<file path="config.mk">
export PLATFORM = ihp-sg13g2
export DESIGN_NAME = tile_sch_ctrl
export DESIGN_NICKNAME = d
export VERILOG_FILES = /design/src/rtl/sch_pkg.sv /design/src/rtl/tile_geom_calc.sv /design/src/rtl/tile_sch_ctrl.sv
export SDC_FILE = /design/constraint.sdc
export NUM_CORES = 1
export LEC_CHECK = 0
export BUFFER_PORTS_ARGS = -buffer_cell sg13g2_buf_4
export CAP_MARGIN = 20
export CORE_UTILIZATION = 54
export DETAILED_ROUTE_END_ITERATION = 10
export PLACE_DENSITY = 0.87
export SLEW_MARGIN = 20
export SYNTH_ARGS = -nofsm -noshare
export SYNTH_HDL_FRONTEND = slang
export SYNTH_SLANG_ARGS = --single-unit
</file>
<file path="constraint.sdc">
create_clock -name clk -period 5.55 [get_ports clk]
set_input_delay 0 -clock clk [delete_from_list [all_inputs] [get_ports clk]]
set_output_delay 0 -clock clk [all_outputs]
set_load 0.05 [all_outputs]
</file>
<file path="src/rtl/sch_pkg.sv">
// Shared definitions for the tile scheduler controller: FSM state codes,
// tile_loc bit positions and the default dimension-field width.
package sch_pkg;

   localparam int DIM_WIDTH_DEF = 15;

   // FSM state encoding
   localparam logic [2:0] ST_IDLE     = 3'd0;
   localparam logic [2:0] ST_WAIT_BUF = 3'd1;
   localparam logic [2:0] ST_START    = 3'd2;
   localparam logic [2:0] ST_RUN      = 3'd3;
   localparam logic [2:0] ST_NEXT     = 3'd4;
   localparam logic [2:0] ST_DONE     = 3'd5;

   // tile_loc bit positions
   localparam int LOC_TOP = 0;
   localparam int LOC_BOT = 1;

endpackage

</file>
<file path="src/rtl/tile_geom_calc.sv">
// Combinational output-height calculation for one row tile:
// out_h = in_h - (ksize-1) + pad on each image edge the tile touches,
// clamped to 0 when the kernel does not fit.
module tile_geom_calc
   import sch_pkg::*;
#(
   parameter int DIM_WIDTH = DIM_WIDTH_DEF
) (
   input  logic [DIM_WIDTH-1:0] i_in_h,
   input  logic [3:0]           i_ksize,
   input  logic                 i_top,
   input  logic                 i_bot,
   output logic [DIM_WIDTH-1:0] o_out_h
);

   logic [DIM_WIDTH:0] w_pad;
   logic [DIM_WIDTH:0] w_sum;
   logic [DIM_WIDTH:0] w_sub;
   logic [DIM_WIDTH:0] w_diff;

   // Add padding first, then compare against ksize-1 so the clamp needs no sign bit
   always_comb begin
      w_pad  = {{(DIM_WIDTH-2){1'b0}}, i_ksize[3:1]};
      w_sum  = {1'b0, i_in_h} + (i_top ? w_pad : '0) + (i_bot ? w_pad : '0);
      w_sub  = (i_ksize == 4'd0) ? '0 : {{(DIM_WIDTH-3){1'b0}}, i_ksize - 4'd1};
      w_diff = w_sum - w_sub;
      if (w_sum < w_sub) begin
         o_out_h = '0;
      end else if (w_diff[DIM_WIDTH]) begin
         // only reachable with even kernels on a full-height tile
         o_out_h = '1;
      end else begin
         o_out_h = w_diff[DIM_WIDTH-1:0];
      end
   end

endmodule

</file>
<file path="src/rtl/tile_sch_ctrl.sv">
// Layer-level row-tile scheduler: walks a layer tile by tile, waiting for the
// loader's buffer bank, issuing one tile-start pulse per tile and ping-ponging
// the buffer bank select. Optional cycle counter: TILE_SCH_CTRL_PERF_CNT_EN.
module tile_sch_ctrl
   import sch_pkg::*;
#(
   parameter int DIM_WIDTH      = DIM_WIDTH_DEF,
   parameter int TILE_CNT_WIDTH = 8
) (
   input  logic                      clk,
   input  logic                      rst,
   input  logic                      layer_start,
   input  logic [3:0]                cfg_ksize,
   input  logic [TILE_CNT_WIDTH-1:0] cfg_num_tiles,
   input  logic [DIM_WIDTH-1:0]      cfg_tile_in_h,
   input  logic [DIM_WIDTH-1:0]      cfg_last_in_h,
   input  logic [DIM_WIDTH-1:0]      cfg_in_w,
   input  logic [DIM_WIDTH-1:0]      cfg_out_w,
   input  logic [DIM_WIDTH-1:0]      cfg_in_c,
   input  logic [DIM_WIDTH-1:0]      cfg_out_c,
   input  logic                      buf_rdy,
   input  logic                      tile_done,
   output logic                      ctrl2sch_tile_start,
   output logic                      stack_switch,
   output logic [3:0]                tile_loc,
   output logic [3:0]                ksize,
   output logic [DIM_WIDTH-1:0]      tile_in_h,
   output logic [DIM_WIDTH-1:0]      tile_out_h,
   output logic [DIM_WIDTH-1:0]      tile_in_w,
   output logic [DIM_WIDTH-1:0]      tile_out_w,
   output logic [DIM_WIDTH-1:0]      tile_in_c,
   output logic [DIM_WIDTH-1:0]      tile_out_c,
   output logic                      busy,
   output logic                      layer_done
`ifdef TILE_SCH_CTRL_PERF_CNT_EN
   ,
   output logic [31:0]               perf_cycles
`endif
);

   logic [2:0]                r_state;
   logic [2:0]                w_state_nxt;
   logic [TILE_CNT_WIDTH-1:0] r_idx;
   logic [TILE_CNT_WIDTH-1:0] r_last_idx;
   logic [DIM_WIDTH-1:0]      r_cfg_tile_in_h;
   logic [DIM_WIDTH-1:0]      r_cfg_last_in_h;
   logic [3:0]                r_ksize;
   logic [DIM_WIDTH-1:0]      r_in_w;
   logic [DIM_WIDTH-1:0]      r_out_w;
   logic [DIM_WIDTH-1:0]      r_in_c;
   logic [DIM_WIDTH-1:0]      r_out_c;
   logic [1:0]                r_tile_loc;
   logic [DIM_WIDTH-1:0]      r_tile_in_h;
   logic [DIM_WIDTH-1:0]      r_tile_out_h;
   logic                      r_start;
   logic                      r_sw;
   logic                      r_busy;
   logic                      r_layer_done;

   logic                      w_accept;
   logic                      w_is_first;
   logic                      w_is_last;
   logic [DIM_WIDTH-1:0]      w_in_h;
   logic [DIM_WIDTH-1:0]      w_out_h;

   assign w_accept   = (r_state == ST_IDLE) && layer_start;
   assign w_is_first = (r_idx == '0);
   assign w_is_last  = (r_idx == r_last_idx);
   assign w_in_h     = w_is_last ? r_cfg_last_in_h : r_cfg_tile_in_h;

   tile_geom_calc #(
      .DIM_WIDTH (DIM_WIDTH)
   ) u_geom (
      .i_in_h  (w_in_h),
      .i_ksize (r_ksize),
      .i_top   (w_is_first),
      .i_bot   (w_is_last),
      .o_out_h (w_out_h)
   );

   // Next-state decode
   always_comb begin
      w_state_nxt = r_state;
      case (r_state)
         ST_IDLE:     if (layer_start) w_state_nxt = ST_WAIT_BUF;
         ST_WAIT_BUF: if (buf_rdy) w_state_nxt = ST_START;
         ST_START:    w_state_nxt = ST_RUN;
         ST_RUN:      if (tile_done) w_state_nxt = ST_NEXT;
         ST_NEXT:     w_state_nxt = w_is_last ? ST_DONE : ST_WAIT_BUF;
         ST_DONE:     w_state_nxt = ST_IDLE;
         default:     w_state_nxt = ST_IDLE;
      endcase
   end

   // State register; status outputs decoded from the next state so they are registers
   always_ff @(posedge clk) begin
      if (rst) begin
         r_state      <= ST_IDLE;
         r_busy       <= 1'b0;
         r_start      <= 1'b0;
         r_layer_done <= 1'b0;
      end else begin
         r_state      <= w_state_nxt;
         r_busy       <= (w_state_nxt != ST_IDLE);
         r_start      <= (w_state_nxt == ST_START);
         r_layer_done <= (w_state_nxt == ST_DONE);
      end
   end

   // Latch the layer configuration when a layer is accepted
   always_ff @(posedge clk) begin
      if (rst) begin
         r_ksize         <= '0;
         r_last_idx      <= '0;
         r_cfg_tile_in_h <= '0;
         r_cfg_last_in_h <= '0;
         r_in_w          <= '0;
         r_out_w         <= '0;
         r_in_c          <= '0;
         r_out_c         <= '0;
      end else if (w_accept) begin
         r_ksize         <= cfg_ksize;
         // a tile count of 0 behaves as a single tile
         r_last_idx      <= (cfg_num_tiles == '0) ? '0 : cfg_num_tiles - TILE_CNT_WIDTH'(1);
         r_cfg_tile_in_h <= cfg_tile_in_h;
         r_cfg_last_in_h <= cfg_last_in_h;
         r_in_w          <= cfg_in_w;
         r_out_w         <= cfg_out_w;
         r_in_c          <= cfg_in_c;
         r_out_c         <= cfg_out_c;
      end
   end

   // Tile index and buffer bank select; the bank keeps alternating across layers
   always_ff @(posedge clk) begin
      if (rst) begin
         r_idx <= '0;
         r_sw  <= 1'b0;
      end else if (w_accept) begin
         r_idx <= '0;
      end else if (r_state == ST_NEXT) begin
         r_sw <= ~r_sw;
         if (!w_is_last) r_idx <= r_idx + TILE_CNT_WIDTH'(1);
      end
   end

   // Per-tile geometry, refreshed while waiting so it is stable before the start pulse
   always_ff @(posedge clk) begin
      if (rst) begin
         r_tile_loc   <= '0;
         r_tile_in_h  <= '0;
         r_tile_out_h <= '0;
      end else if (r_state == ST_WAIT_BUF) begin
         r_tile_loc[LOC_TOP] <= w_is_first;
         r_tile_loc[LOC_BOT] <= w_is_last;
         r_tile_in_h         <= w_in_h;
         r_tile_out_h        <= w_out_h;
      end
   end

`ifdef TILE_SCH_CTRL_PERF_CNT_EN
   logic [31:0] r_perf;

   // Busy-cycle counter for the current layer, saturating
   always_ff @(posedge clk) begin
      if (rst) begin
         r_perf <= '0;
      end else if (w_accept) begin
         r_perf <= '0;
      end else if (r_busy && (r_perf != '1)) begin
         r_perf <= r_perf + 32'd1;
      end
   end

   assign perf_cycles = r_perf;
`endif

   assign ctrl2sch_tile_start = r_start;
   assign stack_switch        = r_sw;
   assign tile_loc            = {2'b00, r_tile_loc};
   assign ksize               = r_ksize;
   assign tile_in_h           = r_tile_in_h;
   assign tile_out_h          = r_tile_out_h;
   assign tile_in_w           = r_in_w;
   assign tile_out_w          = r_out_w;
   assign tile_in_c           = r_in_c;
   assign tile_out_c          = r_out_c;
   assign busy                = r_busy;
   assign layer_done          = r_layer_done;

endmodule

</file>
<file path="ihp-sg13g2_excerpts/config.mk">
# Some lines of ihp-sg13g2/config.mk
# The design's config.mk overrides what is set with ?=.
export DONT_USE_CELLS += \
sg13g2_lgcp_1 \
sg13g2_sighold \
sg13g2_slgcp_1 \
sg13g2_dfrbp_2
export CORE_MARGIN ?= 17.5
export PLACE_DENSITY ?= 0.65
export MIN_ROUTING_LAYER    ?= Metal2
export MAX_ROUTING_LAYER    ?= Metal5
</file>
<file path="ihp-sg13g2_excerpts/tech.lef">
# Some lines of ihp-sg13g2/lef/sg13g2_tech.lef
LAYER Metal2
  TYPE ROUTING ;
  DIRECTION VERTICAL ;
  PITCH 0.48 ;
  WIDTH 0.20 ;
END Metal2
LAYER Metal3
  TYPE ROUTING ;
  DIRECTION HORIZONTAL ;
  PITCH 0.42 ;
  WIDTH 0.20 ;
END Metal3
LAYER Metal4
  TYPE ROUTING ;
  DIRECTION VERTICAL ;
  PITCH 0.48 ;
  WIDTH 0.20 ;
END Metal4
LAYER Metal5
  TYPE ROUTING ;
  DIRECTION HORIZONTAL ;
  PITCH 0.42 ;
  WIDTH 0.20 ;
END Metal5
# Some lines of ihp-sg13g2/lef/sg13g2_stdcell.lef
SITE CoreSite
  CLASS CORE ;
  SIZE 0.48 BY 3.78 ;
END CoreSite
</file>
<file path="ihp-sg13g2_excerpts/setRC.tcl">
# Some lines of ihp-sg13g2/setRC.tcl
# kohm/um and pF/um, for estimates until the routed wires are extracted.
set_layer_rc -layer Metal2 -resistance 2.53519E-03 -capacitance 1.69121E-04
set_layer_rc -layer Metal3 -resistance 1.54329E-03 -capacitance 1.82832E-04
set_layer_rc -layer Metal4 -resistance 6.31424E-04 -capacitance 1.66454E-04
set_layer_rc -layer Metal5 -resistance 6.84051E-04 -capacitance 8.57431E-05
set_wire_rc -signal -resistance 2.07259E-03 -capacitance 1.73072E-04
set_wire_rc -clock -resistance 2.48603E-03 -capacitance 1.44812E-04
</file>
<file path="ihp-sg13g2_excerpts/cells.lib">
/* Parts of the Liberty data used for synthesis and timing (excerpt, values as in the source).
   Cells: for some kinds of gate, the type with the most instances after synthesis (run 1). It also
   covers part of the worst setup path after layout (run 1). Delay tables are given for some arcs of
   that path, cut to the rows and columns near its slews and loads. Where several tables fit an
   arc's edges, the slowest sets its delay; tables that set no delay on this path are left out. The
   other tables are samples, cut to their first index points. Other cells, attributes and tables are
   omitted. */
/* ihp-sg13g2/lib/sg13g2_stdcell_typ_1p20V_25C.lib */
library (sg13g2_stdcell_typ_1p20V_25C) {
  delay_model : table_lookup;
  capacitive_load_unit (1,pf);
  leakage_power_unit : "1pW";
  time_unit : "1ns";
  voltage_unit : "1V";
  input_threshold_pct_fall : 50;
  input_threshold_pct_rise : 50;
  nom_temperature : 25;
  nom_voltage : 1.2;
  output_threshold_pct_fall : 50;
  output_threshold_pct_rise : 50;
  slew_lower_threshold_pct_fall : 20;
  slew_lower_threshold_pct_rise : 20;
  slew_upper_threshold_pct_fall : 80;
  slew_upper_threshold_pct_rise : 80;
  operating_conditions (sg13g2_stdcell_typ_1p20V_25C) {
    process : 1;
    temperature : 25;
    voltage : 1.2;
  }
  lu_table_template (TIMING_DELAY_7x7ds1) {
    variable_1 : input_net_transition;
    variable_2 : total_output_net_capacitance;
  }
  power_lut_template (passive_POWER_7x1ds1) {
    variable_1 : input_transition_time;
  }
  cell (sg13g2_a21o_1) {
    area : 12.7008;
    pin (X) {
      direction : "output";
      function : "((A1*A2)+B1)";
      max_capacitance : 0.3;
      timing () {
        related_pin : "A2";
        timing_sense : positive_unate;
        timing_type : combinational;
        when : "!B1";
        cell_fall (TIMING_DELAY_7x7ds1) {
          index_1 ("0.0186, 0.0966");
          index_2 ("0.001, 0.0234, 0.039");
          values ( \
            "0.100553, 0.165033, 0.201213", \
            "0.131804, 0.196942, 0.23306" \
          );
        }
      }
    }
    pin (A1) {
      direction : "input";
      capacitance : 0.00271758;
      rise_capacitance : 0.00270998;
      fall_capacitance : 0.00272519;
    }
    pin (A2) {
      direction : "input";
      capacitance : 0.00280734;
      rise_capacitance : 0.00285139;
      fall_capacitance : 0.00276328;
    }
    pin (B1) {
      direction : "input";
      capacitance : 0.00263163;
      rise_capacitance : 0.00269596;
      fall_capacitance : 0.00256731;
    }
  }
  cell (sg13g2_a21oi_1) {
    area : 9.072;
    cell_leakage_power : 114.477;
    pin (Y) {
      direction : "output";
      function : "!((A1*A2)+B1)";
      max_capacitance : 0.3;
    }
    pin (A1) {
      direction : "input";
      capacitance : 0.00301392;
      rise_capacitance : 0.00298592;
      fall_capacitance : 0.00304192;
    }
    pin (A2) {
      direction : "input";
      capacitance : 0.00304949;
      rise_capacitance : 0.00309582;
      fall_capacitance : 0.00300316;
    }
    pin (B1) {
      direction : "input";
      capacitance : 0.00287829;
      rise_capacitance : 0.0029488;
      fall_capacitance : 0.00280779;
    }
  }
  cell (sg13g2_buf_1) {
    area : 7.2576;
    pin (X) {
      direction : "output";
      function : "A";
      max_capacitance : 0.3;
      timing () {
        related_pin : "A";
        timing_sense : positive_unate;
        timing_type : combinational;
        cell_rise (TIMING_DELAY_7x7ds1) {
          index_1 ("0.0966, 0.174, 0.3294");
          index_2 ("0.001, 0.0234, 0.039");
          values ( \
            "0.0829743, 0.149228, 0.192875", \
            "0.103788, 0.170779, 0.214343", \
            "0.132908, 0.202704, 0.246186" \
          );
        }
      }
    }
    pin (A) {
      direction : "input";
      capacitance : 0.00226339;
      rise_capacitance : 0.00229273;
      fall_capacitance : 0.00223405;
    }
  }
  cell (sg13g2_dfrbpq_1) {
    area : 48.9888;
    cell_leakage_power : 510.516;
    pin (Q) {
      direction : "output";
      function : "IQ";
      max_capacitance : 0.3;
    }
    pin (CLK) {
      direction : "input";
      capacitance : 0.00276968;
      rise_capacitance : 0.00296935;
      fall_capacitance : 0.00253673;
      internal_power () {
        rise_power (passive_POWER_7x1ds1) {
          index_1 ("0.0186, 0.0966");
          values ( \
            "0.0110468, 0.0106605" \
          );
        }
      }
    }
    pin (D) {
      direction : "input";
      capacitance : 0.00141962;
      rise_capacitance : 0.00140953;
      fall_capacitance : 0.00142972;
    }
    pin (RESET_B) {
      direction : "input";
      capacitance : 0.00508666;
      rise_capacitance : 0.00509659;
      fall_capacitance : 0.00507838;
    }
    ff (IQ,IQN) {
      clear : "RESET_B'";
      clocked_on : "CLK";
      next_state : "D";
    }
  }
  cell (sg13g2_mux2_1) {
    area : 18.144;
    pin (X) {
      direction : "output";
      function : "(!S*A0)+(S*A1)";
      max_capacitance : 0.3;
      timing () {
        related_pin : "S";
        timing_sense : negative_unate;
        timing_type : combinational;
        when : "(A0 * !A1)";
        cell_fall (TIMING_DELAY_7x7ds1) {
          index_1 ("0.0186, 0.0966, 0.174");
          index_2 ("0.001, 0.0234, 0.039");
          values ( \
            "0.138607, 0.204684, 0.240811", \
            "0.171992, 0.237997, 0.274246", \
            "0.193266, 0.259153, 0.295551" \
          );
        }
      }
    }
    pin (A0) {
      direction : "input";
      capacitance : 0.00278055;
      rise_capacitance : 0.00282301;
      fall_capacitance : 0.00273808;
    }
    pin (A1) {
      direction : "input";
      capacitance : 0.00288461;
      rise_capacitance : 0.0029269;
      fall_capacitance : 0.00284232;
    }
    pin (S) {
      direction : "input";
      capacitance : 0.00505031;
      rise_capacitance : 0.00509659;
      fall_capacitance : 0.00500403;
    }
  }
  cell (sg13g2_nand2_1) {
    area : 7.2576;
    cell_leakage_power : 81.2456;
    pin (Y) {
      direction : "output";
      function : "!(A*B)";
      max_capacitance : 0.3;
    }
    pin (A) {
      direction : "input";
      capacitance : 0.00288593;
      rise_capacitance : 0.00292764;
      fall_capacitance : 0.00284422;
    }
    pin (B) {
      direction : "input";
      capacitance : 0.00297812;
      rise_capacitance : 0.00309603;
      fall_capacitance : 0.0028602;
    }
  }
  cell (sg13g2_nor4_2) {
    area : 21.7728;
    pin (Y) {
      direction : "output";
      function : "!(A+B+C+D)";
      max_capacitance : 0.6;
      timing () {
        related_pin : "A";
        timing_sense : negative_unate;
        timing_type : combinational;
        cell_rise (TIMING_DELAY_7x7ds1) {
          index_1 ("0.0186, 0.0966, 0.174");
          index_2 ("0.001, 0.0468, 0.078");
          values ( \
            "0.111204, 0.386114, 0.570494", \
            "0.13666, 0.41212, 0.597162", \
            "0.153314, 0.431654, 0.616906" \
          );
        }
      }
    }
    pin (A) {
      direction : "input";
      capacitance : 0.00575888;
      rise_capacitance : 0.00569235;
      fall_capacitance : 0.0058254;
    }
    pin (B) {
      direction : "input";
      capacitance : 0.00571716;
      rise_capacitance : 0.00569981;
      fall_capacitance : 0.0057345;
    }
    pin (C) {
      direction : "input";
      capacitance : 0.00567206;
      rise_capacitance : 0.00570015;
      fall_capacitance : 0.00564397;
    }
    pin (D) {
      direction : "input";
      capacitance : 0.00553397;
      rise_capacitance : 0.00571868;
      fall_capacitance : 0.00534926;
    }
  }
  cell (sg13g2_o21ai_1) {
    area : 9.072;
    pin (Y) {
      direction : "output";
      function : "!((A1+A2)*B1)";
      max_capacitance : 0.3;
      timing () {
        related_pin : "A2";
        timing_sense : negative_unate;
        timing_type : combinational;
        cell_rise (TIMING_DELAY_7x7ds1) {
          index_1 ("0.0186, 0.0966, 0.174");
          index_2 ("0.001, 0.0234");
          values ( \
            "0.0584838, 0.216364", \
            "0.0878974, 0.251992", \
            "0.108542, 0.286795" \
          );
        }
      }
    }
    pin (A1) {
      direction : "input";
      capacitance : 0.00337155;
      rise_capacitance : 0.00346418;
      fall_capacitance : 0.00327892;
    }
    pin (A2) {
      direction : "input";
      capacitance : 0.0033406;
      rise_capacitance : 0.00352754;
      fall_capacitance : 0.00315366;
    }
    pin (B1) {
      direction : "input";
      capacitance : 0.00320963;
      rise_capacitance : 0.00329962;
      fall_capacitance : 0.00311964;
    }
  }
  cell (sg13g2_xnor2_1) {
    area : 14.5152;
    pin (Y) {
      direction : "output";
      function : "!(A^B)";
      max_capacitance : 0.3;
      timing () {
        related_pin : "B";
        timing_sense : non_unate;
        timing_type : combinational;
        cell_rise (TIMING_DELAY_7x7ds1) {
          index_1 ("0.0966, 0.174, 0.3294");
          index_2 ("0.001, 0.0234, 0.039");
          values ( \
            "0.0754391, 0.216223, 0.306536", \
            "0.0931871, 0.250497, 0.341779", \
            "0.117208, 0.310498, 0.410206" \
          );
        }
      }
    }
    pin (A) {
      direction : "input";
      capacitance : 0.00562179;
      rise_capacitance : 0.00565498;
      fall_capacitance : 0.0055886;
    }
    pin (B) {
      direction : "input";
      capacitance : 0.00508831;
      rise_capacitance : 0.00510961;
      fall_capacitance : 0.00506701;
    }
  }
}
</file>
Word level (Yosys, flattened, before mapping)

Cells that the tools add are included.

Register bits after elaboration: 149
Bits of input ports: 107
Output and inout bits: 102
Logic and storage cells: 55

Add/sub/neg operators: 6
Magnitude comparators: 1
Equality and inequality tests: 7
Mux-type cells: 12
Bitwise logic cells: 3
Reduce and logical (&&, ||, !) cells: 9

Operators with widths:

| operator                                                               | number |
|---|---|
| 15-bit 2-to-1 mux                                                      | 3 |
| 3-bit 2-to-1 mux                                                       | 6 |
| 15-bit by 16-bit adder with 16-bit output                              | 1 |
| 16-bit adder                                                           | 1 |
| 8-bit logical NOT                                                      | 2 |
| 16-bit < comparator                                                    | 1 |
| 16-bit subtractor                                                      | 1 |
| 3-bit one-hot mux with 5 select lines                                  | 1 |
| 3-bit by 2-bit equality test with 1-bit output (second input constant) | 3 |
| 8-bit by 1-bit adder with 8-bit output (second input constant)         | 1 |
| 8-bit equality test                                                    | 1 |
| 8-bit 2-to-1 mux                                                       | 1 |
| 8-bit by 1-bit subtractor with 8-bit output (second input constant)    | 1 |
| 3-bit equality test (second input constant)                            | 2 |
| 4-bit logical NOT                                                      | 1 |
| 4-bit 2-to-1 mux                                                       | 1 |
| 2-bit AND reduction                                                    | 2 |
| 4-bit by 1-bit subtractor with 4-bit output (second input constant)    | 1 |
| 3-bit by 1-bit equality test with 1-bit output (second input constant) | 1 |
| 3-bit logical NOT                                                      | 1 |
| 1-bit NOT                                                              | 3 |
| 3-bit nonzero test                                                     | 1 |
| 2-bit OR reduction                                                     | 1 |
| 1-bit logical AND                                                      | 1 |

Depth between registers and ports, before layout

Gate-level depths: netlist (run 1).

Word-level depth: 7
Mapped depth: 19
Gate-level depth less buffers: 12

Hierarchy

From an unflattened synthesis (run 1), not the netlist that was laid out.

Cell total of the unflattened synthesis: 974
Area, all modules: 15247.9 um^2

Modules (own cells, without submodules):

| module         | instances | cells each | area an instance (um^2) | sequential area each (um^2) |
|---|---|---|---|---|
| tile_sch_ctrl  | 1         | 772        | 13127.1                 | 7299.3 |
| tile_geom_calc | 1         | 202        | 2120.7                  | 0.0 |

Worst setup path before layout (run 1)

OpenSTA, ideal clock, no wires.

Path kind: flip-flop to flip-flop
Start: register r_idx[0]
End: register r_tile_out_h[11] (netlist: tile_out_h[11])
Library setup time: 0.126 ns
Arrival time: 2.286 ns
Slack: 3.137 ns
Stages on the path, launching flop included: 18
Clock period less this slack: 2.413 ns
Path through: dfrbpq_1 -> buf_8 -> xnor2_1 -> and4_1 -> buf_1 -> buf_2 -> a22oi_1 -> nor4_2 -> xnor2_1 -> nor3_1 -> or2_1 -> buf_4 -> mux2_2 -> nor3_2 -> buf_8 -> mux2_1 -> a21o_1 -> o21ai_1

Cells in the longest elaborated chain, start to end: 7

RTL lines:

| what                                                            | RTL line                                  | source |
|---|---|---|
| start: declaration                                              | tile_sch_ctrl.sv:43                       | `logic [TILE_CNT_WIDTH-1:0] r_idx;` |
| start signal: assignment                                        | tile_sch_ctrl.sv:143                      | `if (!w_is_last) r_idx <= r_idx + TILE_CNT_WIDTH'(1);` |
| 8-bit equality test / 8-bit logical NOT (equally long branches) | tile_sch_ctrl.sv:68, tile_sch_ctrl.sv:67  |  |
| 15-bit 2-to-1 mux / 3-bit 2-to-1 mux (equally long branches)    | tile_sch_ctrl.sv:69, tile_geom_calc.sv:24 |  |
| 15-bit by 16-bit adder with 16-bit output                       | tile_geom_calc.sv:24                      | `w_sum = {1'b0, i_in_h} + (i_top ? w_pad : '0) + (i_bot ? w_pad : '0);` |
| 16-bit adder *                                                  | tile_geom_calc.sv:24                      |  |
| 16-bit subtractor                                               | tile_geom_calc.sv:26                      | `w_diff = w_sum - w_sub;` |
| 15-bit 2-to-1 mux                                               | tile_geom_calc.sv:29                      | `end else if (w_diff[DIM_WIDTH]) begin` |
| 15-bit 2-to-1 mux *                                             | tile_geom_calc.sv:27                      | `if (w_sum < w_sub) begin` |
| end signal: assignment                                          | tile_sch_ctrl.sv:157                      | `r_tile_out_h <= w_out_h;` |
| end: declaration                                                | tile_sch_ctrl.sv:54                       | `logic [DIM_WIDTH-1:0] r_tile_out_h;` |

Every way passes the cells marked *; elsewhere a longest branch is shown, timed or not.
A chain may end at the register's enable or synchronous reset.

Worst setup path in the final report (run 1)

Start: register r_idx[5]
End: register r_tile_out_h[11] (netlist: tile_out_h[11])

The elaborated chain is that of the path after synthesis.

Use of the excerpt's cells after synthesis (run 1)

Cells by type:

| cell type                     | number | total area (um^2) |
|---|---|---|
| nand2_1                       | 237    | 1720.1 |
| dfrbpq_1                      | 149    | 7299.3 |
| a21oi_1                       | 130    | 1179.4 |
| buf_1                         | 69     | 500.8 |
| o21ai_1                       | 40     | 362.9 |
| xnor2_1                       | 30     | 435.5 |
| mux2_1                        | 20     | 362.9 |
| a21o_1                        | 13     | 165.1 |
| nor4_2                        | 6      | 130.6 |
| types not in the excerpt (28) | 271    | 2636.1 |
| total                         | 965    | 14792.5 |

Slew, load and delay along the final worst setup path (run 1)

Loads are pin plus wire capacitance. Wire resistance can move a delay away from a plain table lookup.

Path kind: flip-flop to flip-flop
Clock arrival at the launching flip-flop: 0.3622 ns

Arcs:

| cell type | timing arc | transitions | input wire delay (ns) | slew at the input (ns) | fanout | load capacitance (pF) | cell delay (ns) |
|---|---|---|---|---|---|---|---|
| dfrbpq_1  | CLK->Q     | rise->rise  | 0.0000                | 0.0253                 | 5      | 0.0327                | 0.2504 |
| xnor2_1   | B->Y       | rise->rise  | 0.0002                | 0.1378                 | 2      | 0.0155                | 0.1818 |
| and4_1    | A->X       | rise->rise  | 0.0003                | 0.1643                 | 7      | 0.0378                | 0.2915 |
| buf_1     | A->X       | rise->rise  | 0.0008                | 0.1695                 | 7      | 0.0314                | 0.1915 |
| a21oi_2   | A2->Y      | rise->fall  | 0.0004                | 0.1341                 | 4      | 0.0229                | 0.1316 |
| nor4_2    | A->Y       | fall->rise  | 0.0002                | 0.0983                 | 2      | 0.0140                | 0.2154 |
| xnor2_1   | B->Y       | rise->rise  | 0.0002                | 0.1753                 | 5      | 0.0240                | 0.2541 |
| xnor2_1   | A->Y       | rise->fall  | 0.0003                | 0.2348                 | 2      | 0.0112                | 0.1636 |
| o21ai_1   | A2->Y      | fall->rise  | 0.0001                | 0.1029                 | 2      | 0.0125                | 0.1744 |
| o21ai_1   | A2->Y      | rise->fall  | 0.0001                | 0.1591                 | 5      | 0.0298                | 0.2195 |
| nor3_2    | B->Y       | fall->rise  | 0.0002                | 0.1861                 | 4      | 0.0246                | 0.2201 |
| buf_1     | A->X       | rise->rise  | 0.0003                | 0.1939                 | 8      | 0.0353                | 0.2078 |
| mux2_1    | S->X       | rise->fall  | 0.0001                | 0.1497                 | 1      | 0.0039                | 0.1950 |
| a21o_1    | A2->X      | fall->fall  | 0.0000                | 0.0389                 | 1      | 0.0050                | 0.1201 |
| o21ai_1   | A2->Y      | fall->rise  | 0.0001                | 0.0332                 | 1      | 0.0016                | 0.0682 |

Arrival time: 3.2508 ns
Data required time: 5.7891 ns
Slack: 2.5383 ns

==> results of run 1 <==
state kept, by name (all words and copies together) (netlist names), 2 cells and up:
register / count
r_cfg_last_in_h: 15
r_cfg_tile_in_h: 15
tile_in_c: 15
tile_in_h: 15
tile_in_w: 15
tile_out_c: 15
tile_out_h: 15
tile_out_w: 15
r_idx: 8
r_last_idx: 8
ksize: 4
r_state: 3
r_tile_loc: 2
logic make-up (layout without fill, tap and decap cells):
| logic type | after synthesis | in the layout | share of synthesized area, % |
|---|---|---|---|
| compound gates | 197 | 197 | 12.7 |
| other cells | 2 | 151 | 0.0981 |
| buf+inv | 104 | 474 | 5.68 |
| simple gates | 452 | 452 | 25.6 |
| mux | 21 | 21 | 2.59 |
| flops | 149 | 149 | 49.3 |
| xor+xnor | 40 | 40 | 3.93 |
worst max-delay path, stage by stage, from the launching register on:
cell and delay (ns):
dfrbpq_1 0.25, xnor2_1 0.18, and4_1 0.29, buf_1 0.19
a21oi_2 0.13, nor4_2 0.22, xnor2_1 0.25, xnor2_1 0.16
o21ai_1 0.17, o21ai_1 0.22, nor3_2 0.22, buf_1 0.21
mux2_1 0.20, a21o_1 0.12, o21ai_1 0.07
metal layers:
layer	share of wire, %	up-vias
Metal1	-	4241
Metal2	53	4260
Metal3	39	486
Metal4	8.3	4
Metal5	0.026	-
worst paths after layout:
| kind | start | to | slack (ns) | depth (start not counted) |
|---|---|---|---|---|
| setup / recovery | r_idx[5]$_SDFFE_PP0P_ | tile_out_h[11]$_SDFFE_PP0P_ | 2.54 | 14 |
| hold / removal | buf_rdy | ctrl2sch_tile_start$_SDFF_PP0_ | 0.18 | 3 |
| setup reg to reg | r_idx[5]$_SDFFE_PP0P_ | tile_out_h[11]$_SDFFE_PP0P_ | 2.54 | 14 |
| hold reg to reg | tile_out_h[11]$_SDFFE_PP0P_ | tile_out_h[11]$_SDFFE_PP0P_ | 0.30 | 2 |
cell type report:
class,count,area (sq um),share of cell area (%)
Sequential cell,149,7300,33.1
Multi-Input combinational cell,710,6640,30.1
Timing Repair Buffer,395,5370,24.3
Clock buffer,49,1500,6.82
Tie cell,151,1100,4.97
Inverter,19,103,0.469
Clock inverter,11,59.9,0.271
repair_timing:
item | 4_1_cts | 5_1_grt
setup endpoints to repair | 0 | 0
hold buffers | 111 | 0
endpoints found under the hold margin | 107 | 0
setup buffers | 0 | 0
per-stage QoR:
stage,total power [W],setup slack [ns],hold slack [ns],cells
floorplan,0.00199,3.14,0.0814,1114
global placement,0.00216,2.75,0.150,1313
finish,0.00350,2.54,0.177,1484
global route,0.00360,2.32,0.154,1484
CTS,0.00345,2.58,0.144,1484
detailed placement,0.00217,2.61,0.152,1313
where the power goes:
group	internal [W]	switching [W]	total, W
Combinational	0.000270	0.000373	0.000643
Sequential	0.00156	0.0000382	0.00160
Clock	0.000860	0.000399	0.00126
cell usage in the layout, fill, tap and decap left out, types with 3 or more instances in the layout:
master | Yosys | final
nor4_1 | 15 | 15
nand2b_1 | 8 | 8
nor2b_1 | 9 | 9
dlygate4sd3_1 | 0 | 111
buf_1 | 69 | 78
nand4_1 | 12 | 12
nand2_1 | 237 | 237
and2_1 | 14 | 14
nand3b_1 | 6 | 6
or2_1 | 9 | 9
tiehi | 1 | 149
nor2_1 | 63 | 63
nor4_2 | 6 | 6
buf_8 | 4 | 33
and3_1 | 6 | 6
o21ai_1 | 40 | 40
a21o_1 | 13 | 13
buf_4 | 6 | 206
nand3_1 | 22 | 22
a221oi_1 | 5 | 5
dfrbpq_1 | 149 | 149
or3_1 | 3 | 3
inv_1 | 19 | 30
xor2_1 | 10 | 10
a22oi_1 | 7 | 7
xnor2_1 | 30 | 30
a21oi_1 | 130 | 130
nor3_1 | 31 | 31
mux2_1 | 20 | 20
and4_1 | 4 | 4
buf_16 | 0 | 16
==> results summary, run 1 <==
The worst max-slew margin expressed relative to the limit came out at 62.9%. The library cell with the highest instance count after synthesis is nand2_1. The biggest area contributor in the post-synthesis netlist is dfrbpq_1. The final number of setup-violating endpoints came out at 0. The cell area after synthesis is about 15000 sq um. The routability congestion estimate is between 0.5 and 0.6. The endpoint kind of the worst setup timing path is a register. The worst clock skew came out at around 0.0077 ns. CTS placed an instance of buf_8 at the clock tree root.

The average vias per placed instance is 6.06. The slew of the pin with the lowest slew margin is a little over 0.9 ns. The cell row count came out at 43. The prevailing post-synth register cell is dfrbpq_1. The initial utilization of the core area, before any placement, comes to a little under three fifths.

Across the placement rows, the number of tap cells is 0. The number of remaining DRC errors is 0. The checks that failed: fanout limit.

The run finished, with violations left. By count the netlist is led by nand2_1 (237), dfrbpq_1 (149), a21oi_1 (130). Once detail routing completed, the nets flagged for antenna violations numbered 0.

The worst setup path is launched from a register. In the global route stage, Metal4 resource usage came out at between 1.5 and 2%. The clock sink count is about 150.

The Yosys warning count came out at 1. The number of global-route vias before repair came out at approximately 9000. Sequential cells were found to cover between 40% and 50% of the synthesized design area. The first-pass iteration count of the detailed router is 5. The number of antenna repair diodes came out at 0.

The count of boundary I/O pins is ~210. The clock input transition at the sequential cells of the worst setup and hold paths is 0.03 ns. The most heavily used metal layer in global routing is Metal2. The HPWL after detailed placement is about 27 mm. The placed instances occupy a cell area of 18700 sq um. The share of cells above drive strength 1 is around 18%. The post-route clock period utilization is a little over half. Global routing consumed, on the Metal3 layer, approximately 19% of the routing resources. The wire length of the first global-routing pass came out at approximately 65 mm. The total power per unit cell area is around 160 nW/um^2. The total number of vias came out at between 8000 and 9000. The final critical-path required period came out at between 3 and 4 ns. The clock tree from TritonCTS is built. The hold violation count in the final report came out at 0. For this run, the share of the core covered by cells in the final layout is 82.2%.

The filler cell count in the final layout is about 930. In this run the deepest clock path goes through 3 buffers. Adding up every negative setup slack in the final design gives 0 ns.

The die is roughly 200 um tall. The highest attainable clock frequency came out at between 300 and 400 MHz. The total overflow left after global routing is 0. The static leakage came out at about 510 nW. The Metal3 wire length is ~17 mm. The final-stage net count came out at ~1600. The area growth from synthesis to layout is 49.2%. By area the synthesized netlist is led by dfrbpq_1 (49%), nand2_1 (12%), a21oi_1 (8.0%). The count of instances resized after the clock tree is built came out at 0. For the worst setup path, the data required time is a little under 6 ns. The area inside the core boundary came out at roughly 27000 sq um. The detailed router finished its first iteration with 946 violations.

The initial antenna violation count is 0. The final design instance area without fill came out at between 20000 and 25000 sq um. The mean instance size in the synthesized netlist came out at 15.3 sq um. Of all nets on the critical path, the largest fanout is 8. The worst setup path is of the reg -> reg kind.

The number of different library cells in the post-synthesis netlist is 37. Buffers inserted during clock tree synthesis total 49. The die extent in x came out at approximately 200 um. The final wirelength is ~43 mm. After detailed routing, the Metal4 layer carries between 3 and 4 mm of wire. The top-area cell type share of the netlist area came out at between 40% and 50%. Setup repair after global routing left no endpoint under its margin.

The area enclosed by the die boundary is around 40000 sq um. The number of H-tree levels is 5. The max-fanout violation count is 1. The worst hold path belongs to the class in -> reg.

The global-route total usage across every layer came out at between 10 and 15%. The largest voltage drop on the vdd net came out at around 4100 uV. The number of max-cap violations is 0. The Metal2 layer usage reported by global route came out at 38.3%.

Entering global routing, the biggest net connects 17 pins. The number of max-slew violations in the final report is 0. The post-synthesis cell count is around 970. Dividing the detail-routed wire length by the instance count gives just under 30 um.

The flip-flop and latch count after synthesis is about 150. The routed length on Metal2 is roughly 23 mm. The port buffer count is between 200 and 250. The worst-skew pair later-pin latency came out at roughly 0.37 ns. The data arrival time at the worst-slack endpoint is between 3 and 4 ns.
(Power assumes the default switching activity.)
==> run 2: changes to the inputs <==
--- a/config.mk
+++ b/config.mk
@@ -7,9 +7,9 @@
 export LEC_CHECK = 0
 export BUFFER_PORTS_ARGS = -buffer_cell sg13g2_buf_4
 export CAP_MARGIN = 20
-export CORE_UTILIZATION = 54
+export CORE_UTILIZATION = 50
 export DETAILED_ROUTE_END_ITERATION = 10
-export PLACE_DENSITY = 0.87
+export PLACE_DENSITY = 0.85
 export SLEW_MARGIN = 20
 export SYNTH_ARGS = -nofsm -noshare
 export SYNTH_HDL_FRONTEND = slang
==> constraint.sdc (replaced) <==
create_clock -name clk -period 2.48 [get_ports clk]
set_input_delay 0 -clock clk [delete_from_list [all_inputs] [get_ports clk]]
set_output_delay 0 -clock clk [all_outputs]
set_load 0.05 [all_outputs]
==> run 2 against run 1 <==
Effect of this change:
- the run ends with fanout limit, setup timing unresolved
- setup slack worse by 2.6 ns
- critical path type unchanged
- global-route usage down 1.1 points
- clock skew down 0.0013 ns
- clock-buffer cell count unchanged
- sequential power up 120%
==> results summary, run 2 (same netlist as run 1, synthesis figures left out) <==
The run finished, with violations left. The checks that failed: fanout limit, setup timing. The data arrival time at the worst-slack endpoint came out at 2.80 ns (-0.45 ns). The initial antenna violation count is 0 (unchanged). The worst hold slack came out at 0.177 ns (+0.000465 ns). The largest net degree at the start of global routing came out at 17 (unchanged). The worst setup path is captured at a register.

Setup repair after global routing could not meet its margin everywhere. The final number of setup-violating endpoints came out at 9 (+9). The die boundary height came out at 207 um (+3.2%). The area enclosed by the die boundary is 42900 sq um (+6.6%). The port buffer count is 206 (unchanged). The most critical setup path has its startpoint at r_last_idx[6]$_SDFFE_PP0P_. The cell row count came out at 45 (+4.7%). The share of cells above drive strength 1 came to 20.6% (+2.5 points). The area growth from synthesis to layout is 57.2%. The global-route total usage across every layer came out at 13.1% (-1.1 points). The final worst-path setup slack came out at -0.102 ns (-2.64 ns). The total power was 0.00799 W (+130%).

The most frequent standard cell in the layout excluding fill and tap cells is nand2_1. The worst clock skew came to 0.00647 ns (-0.00127 ns). The first-pass iteration count of the detailed router came to 5 (unchanged). The worst-skew pair later-pin latency was 0.37 ns (about the same). The hold violation count in the final report came out at 0 (unchanged). The number of H-tree levels came out at 5 (unchanged). The placed cell count came to 1365 (+4.0%).

The global route total overflow is 0 (unchanged). The worst max-slew margin expressed relative to the limit came to 86.7% (+24 points). The critical hold path startpoint is buf_rdy. The routed length on Metal2 is 22.6 mm (-0.74%). The number of buffers inserted during clock tree synthesis came to 49 (unchanged). The final HPWL from detailed placement is 27.9 mm (+5.4%).

The worst setup path is launched from a register. The slew of the pin with the lowest slew margin is 0.334 ns (-0.597 ns). The routability congestion estimate came out at 0.600 (+0.77%). The total Metal4 wirelength after detailed routing is 3.76 mm (+4.9%). The final wirelength came out at 43.4 mm (+1.2%). The number of remaining DRC errors came out at 0 (unchanged).

The static leakage came to 605 nW (+18%). The clock sink count came out at 149 (unchanged). The well tap count came out at 0 (unchanged). The total power per unit cell area is 344 nW/um^2 (+120%). The detailed-route wire length per cell came out at 27.3 um (-5.5%).

The final critical-path required period came out at 2.58 ns (-0.430 ns). The critical path's largest stage delay came out at 0.30 ns (about the same). The total number of vias came to 9329 (+3.8%). The root buffer cell chosen for the clock tree is buf_8.

The critical-path maximum fanout came out at 7 (-1). The final design instance area without fill is 23300 sq um (+5.4%). The number of antenna repair diodes came out at 0 (unchanged). The clock input transition at the sequential cells of the worst setup and hold paths came out at 0.03 ns (about the same). The wire length of the first global-routing pass came out at 64.1 mm (-1.6%).

The Metal3 wire length is 17.0 mm (+2.8%). The maximum root-to-sink buffer count is 3 (unchanged). The post-route non-filler standard cell count is 1589 (+7.1%). The class of the worst hold path is in -> reg. The number of max-slew violations in the final report is 0 (unchanged). The filler cell count in the final layout came to 1042 (+12%).

Leaving out fill and tap cells, the most frequent cells in the layout are nand2_1 (236), buf_4 (209), tiehi (149), buf_1 (138), dfrbpq_1 (137). The area of the multi-input gates came out at 6760 sq um (+1.7%). The post-detailed-route count of antenna-violating nets came out at 0 (unchanged). The final-stage net count is 1687 (+6.6%).

The number of global-route vias before repair came out at 9014 (+1.5%). The count of boundary I/O pins is 209 (unchanged). The critical path in this run is classified as reg -> reg. The slowest stage of the critical path belongs to the cell and4_2.

The post-route clock period utilization was 104% (+50 points). The utilization of the core after routing was 79.8% (-2.4 points). Walking the worst path, the cells encountered are xnor2_1 > and4_2 > buf_1 > nand3_1 > o21ai_1 > buf_2 > xor2_1 > buf_1 > a221oi_1 > nor4_2 > a21oi_2 > nor3_2 > buf_8 > mux2_1 > a21o_1 > o21ai_1. The number of max-cap violations is 0 (unchanged). The required time at the endpoint of the critical path was 2.70 ns (-3.09 ns). The max-fanout violation count is 1 (unchanged). The largest voltage drop on the vdd net came to 5660 uV (+39%). The detailed router's first-iteration violation count is 745 (-21%). The area inside the core boundary is 29100 sq um (+8.6%). The average vias per placed instance is 5.87 (-3.1%). TritonCTS built the clock tree.

The register area came out at 7320 sq um (+0.30%). The origin of the critical flop-to-flop path is r_last_idx[6]$_SDFFE_PP0P_. The total cell area at the placement stage is 19100 sq um (+2.1%). The die extent in x came to 207 um (+3.2%). The initial core utilization is 50.8% (-4.4 points). The highest attainable clock frequency came out at 387 MHz (+17%).
run 2: cell count changes in the layout (fill, tap and decap cells not counted), moves of 6 or more:
cell	delta
dfrbpq_1	-12
buf_2	+21
buf_1	+60
nor4_1	-6
dfrbpq_2	+12
nor4_2	+6
dlygate4sd3_1	+16
run 2: critical path, delay by kind of cell, from the launching register on:
family	cells	cell delay, ns
compound gates	5	0.54
flops	1	0.20
simple gates	4	0.74
xor+xnor	2	0.32
buf+inv	4	0.46
mux	1	0.15
run 2: where the power goes:
| group | internal (W) | switching [W] | total, W |
|---|---|---|---|
| Sequential | 0.00349 | 0.0000839 | 0.00357 |
| Clock | 0.00192 | 0.000880 | 0.00281 |
| Combinational | 0.000727 | 0.000889 | 0.00162 |
| Total | 0.00614 | 0.00185 | 0.00799 |
run 2: metal layers:
layer / vias to the layer above / part of all wire, % / track usage [%]
Metal4: 8 / 8.6 / 1.09
Metal5: - / 0.14 / 0
Metal1: 4456 / - / -
Metal2: 4340 / 52 / 34.8
Metal3: 525 / 39 / 18.5
run 2: final timing paths:
kind / end / slack, ns / cells after the start
hold / removal: ctrl2sch_tile_start$_SDFF_PP0_ / 0.18 / 3
setup reg to reg: tile_out_h[11]$_SDFFE_PP0P_ / -0.10 / 16
setup / recovery: tile_out_h[11]$_SDFFE_PP0P_ / -0.10 / 16
hold reg to reg: layer_done$_SDFF_PP0_ / 0.29 / 2
run 2: repair_timing:
| action | 4_1_cts | 5_1_grt |
|---|---|---|
| resized for setup | 3 | 53 |
| setup buffers | 4 | 33 |
| pin swaps | 5 | 48 |
| cloned | 0 | 0 |
| hold endpoints to repair | 108 | 0 |
| endpoints found under the setup margin | 12 | 15 |
| hold buffers | 127 | 0 |
run 2: layout make-up:
class	instances	share of cell area [%]
multi-input combinational	710	29.0
timing repair buffer	500	27.6
clock buffer	49	6.47
sequential	149	31.5
tie	151	4.71
clock inverter	11	0.257
inverter	19	0.445
run 2: metrics by stage:
stage               setup TNS [ns]  worst slack [ns]
floorplan                        0            0.0674
global placement                 0            0.0656
detailed placement          -0.118           -0.0352
CTS                              0            0.0193
global route                 -2.05            -0.206
finish                      -0.232            -0.102
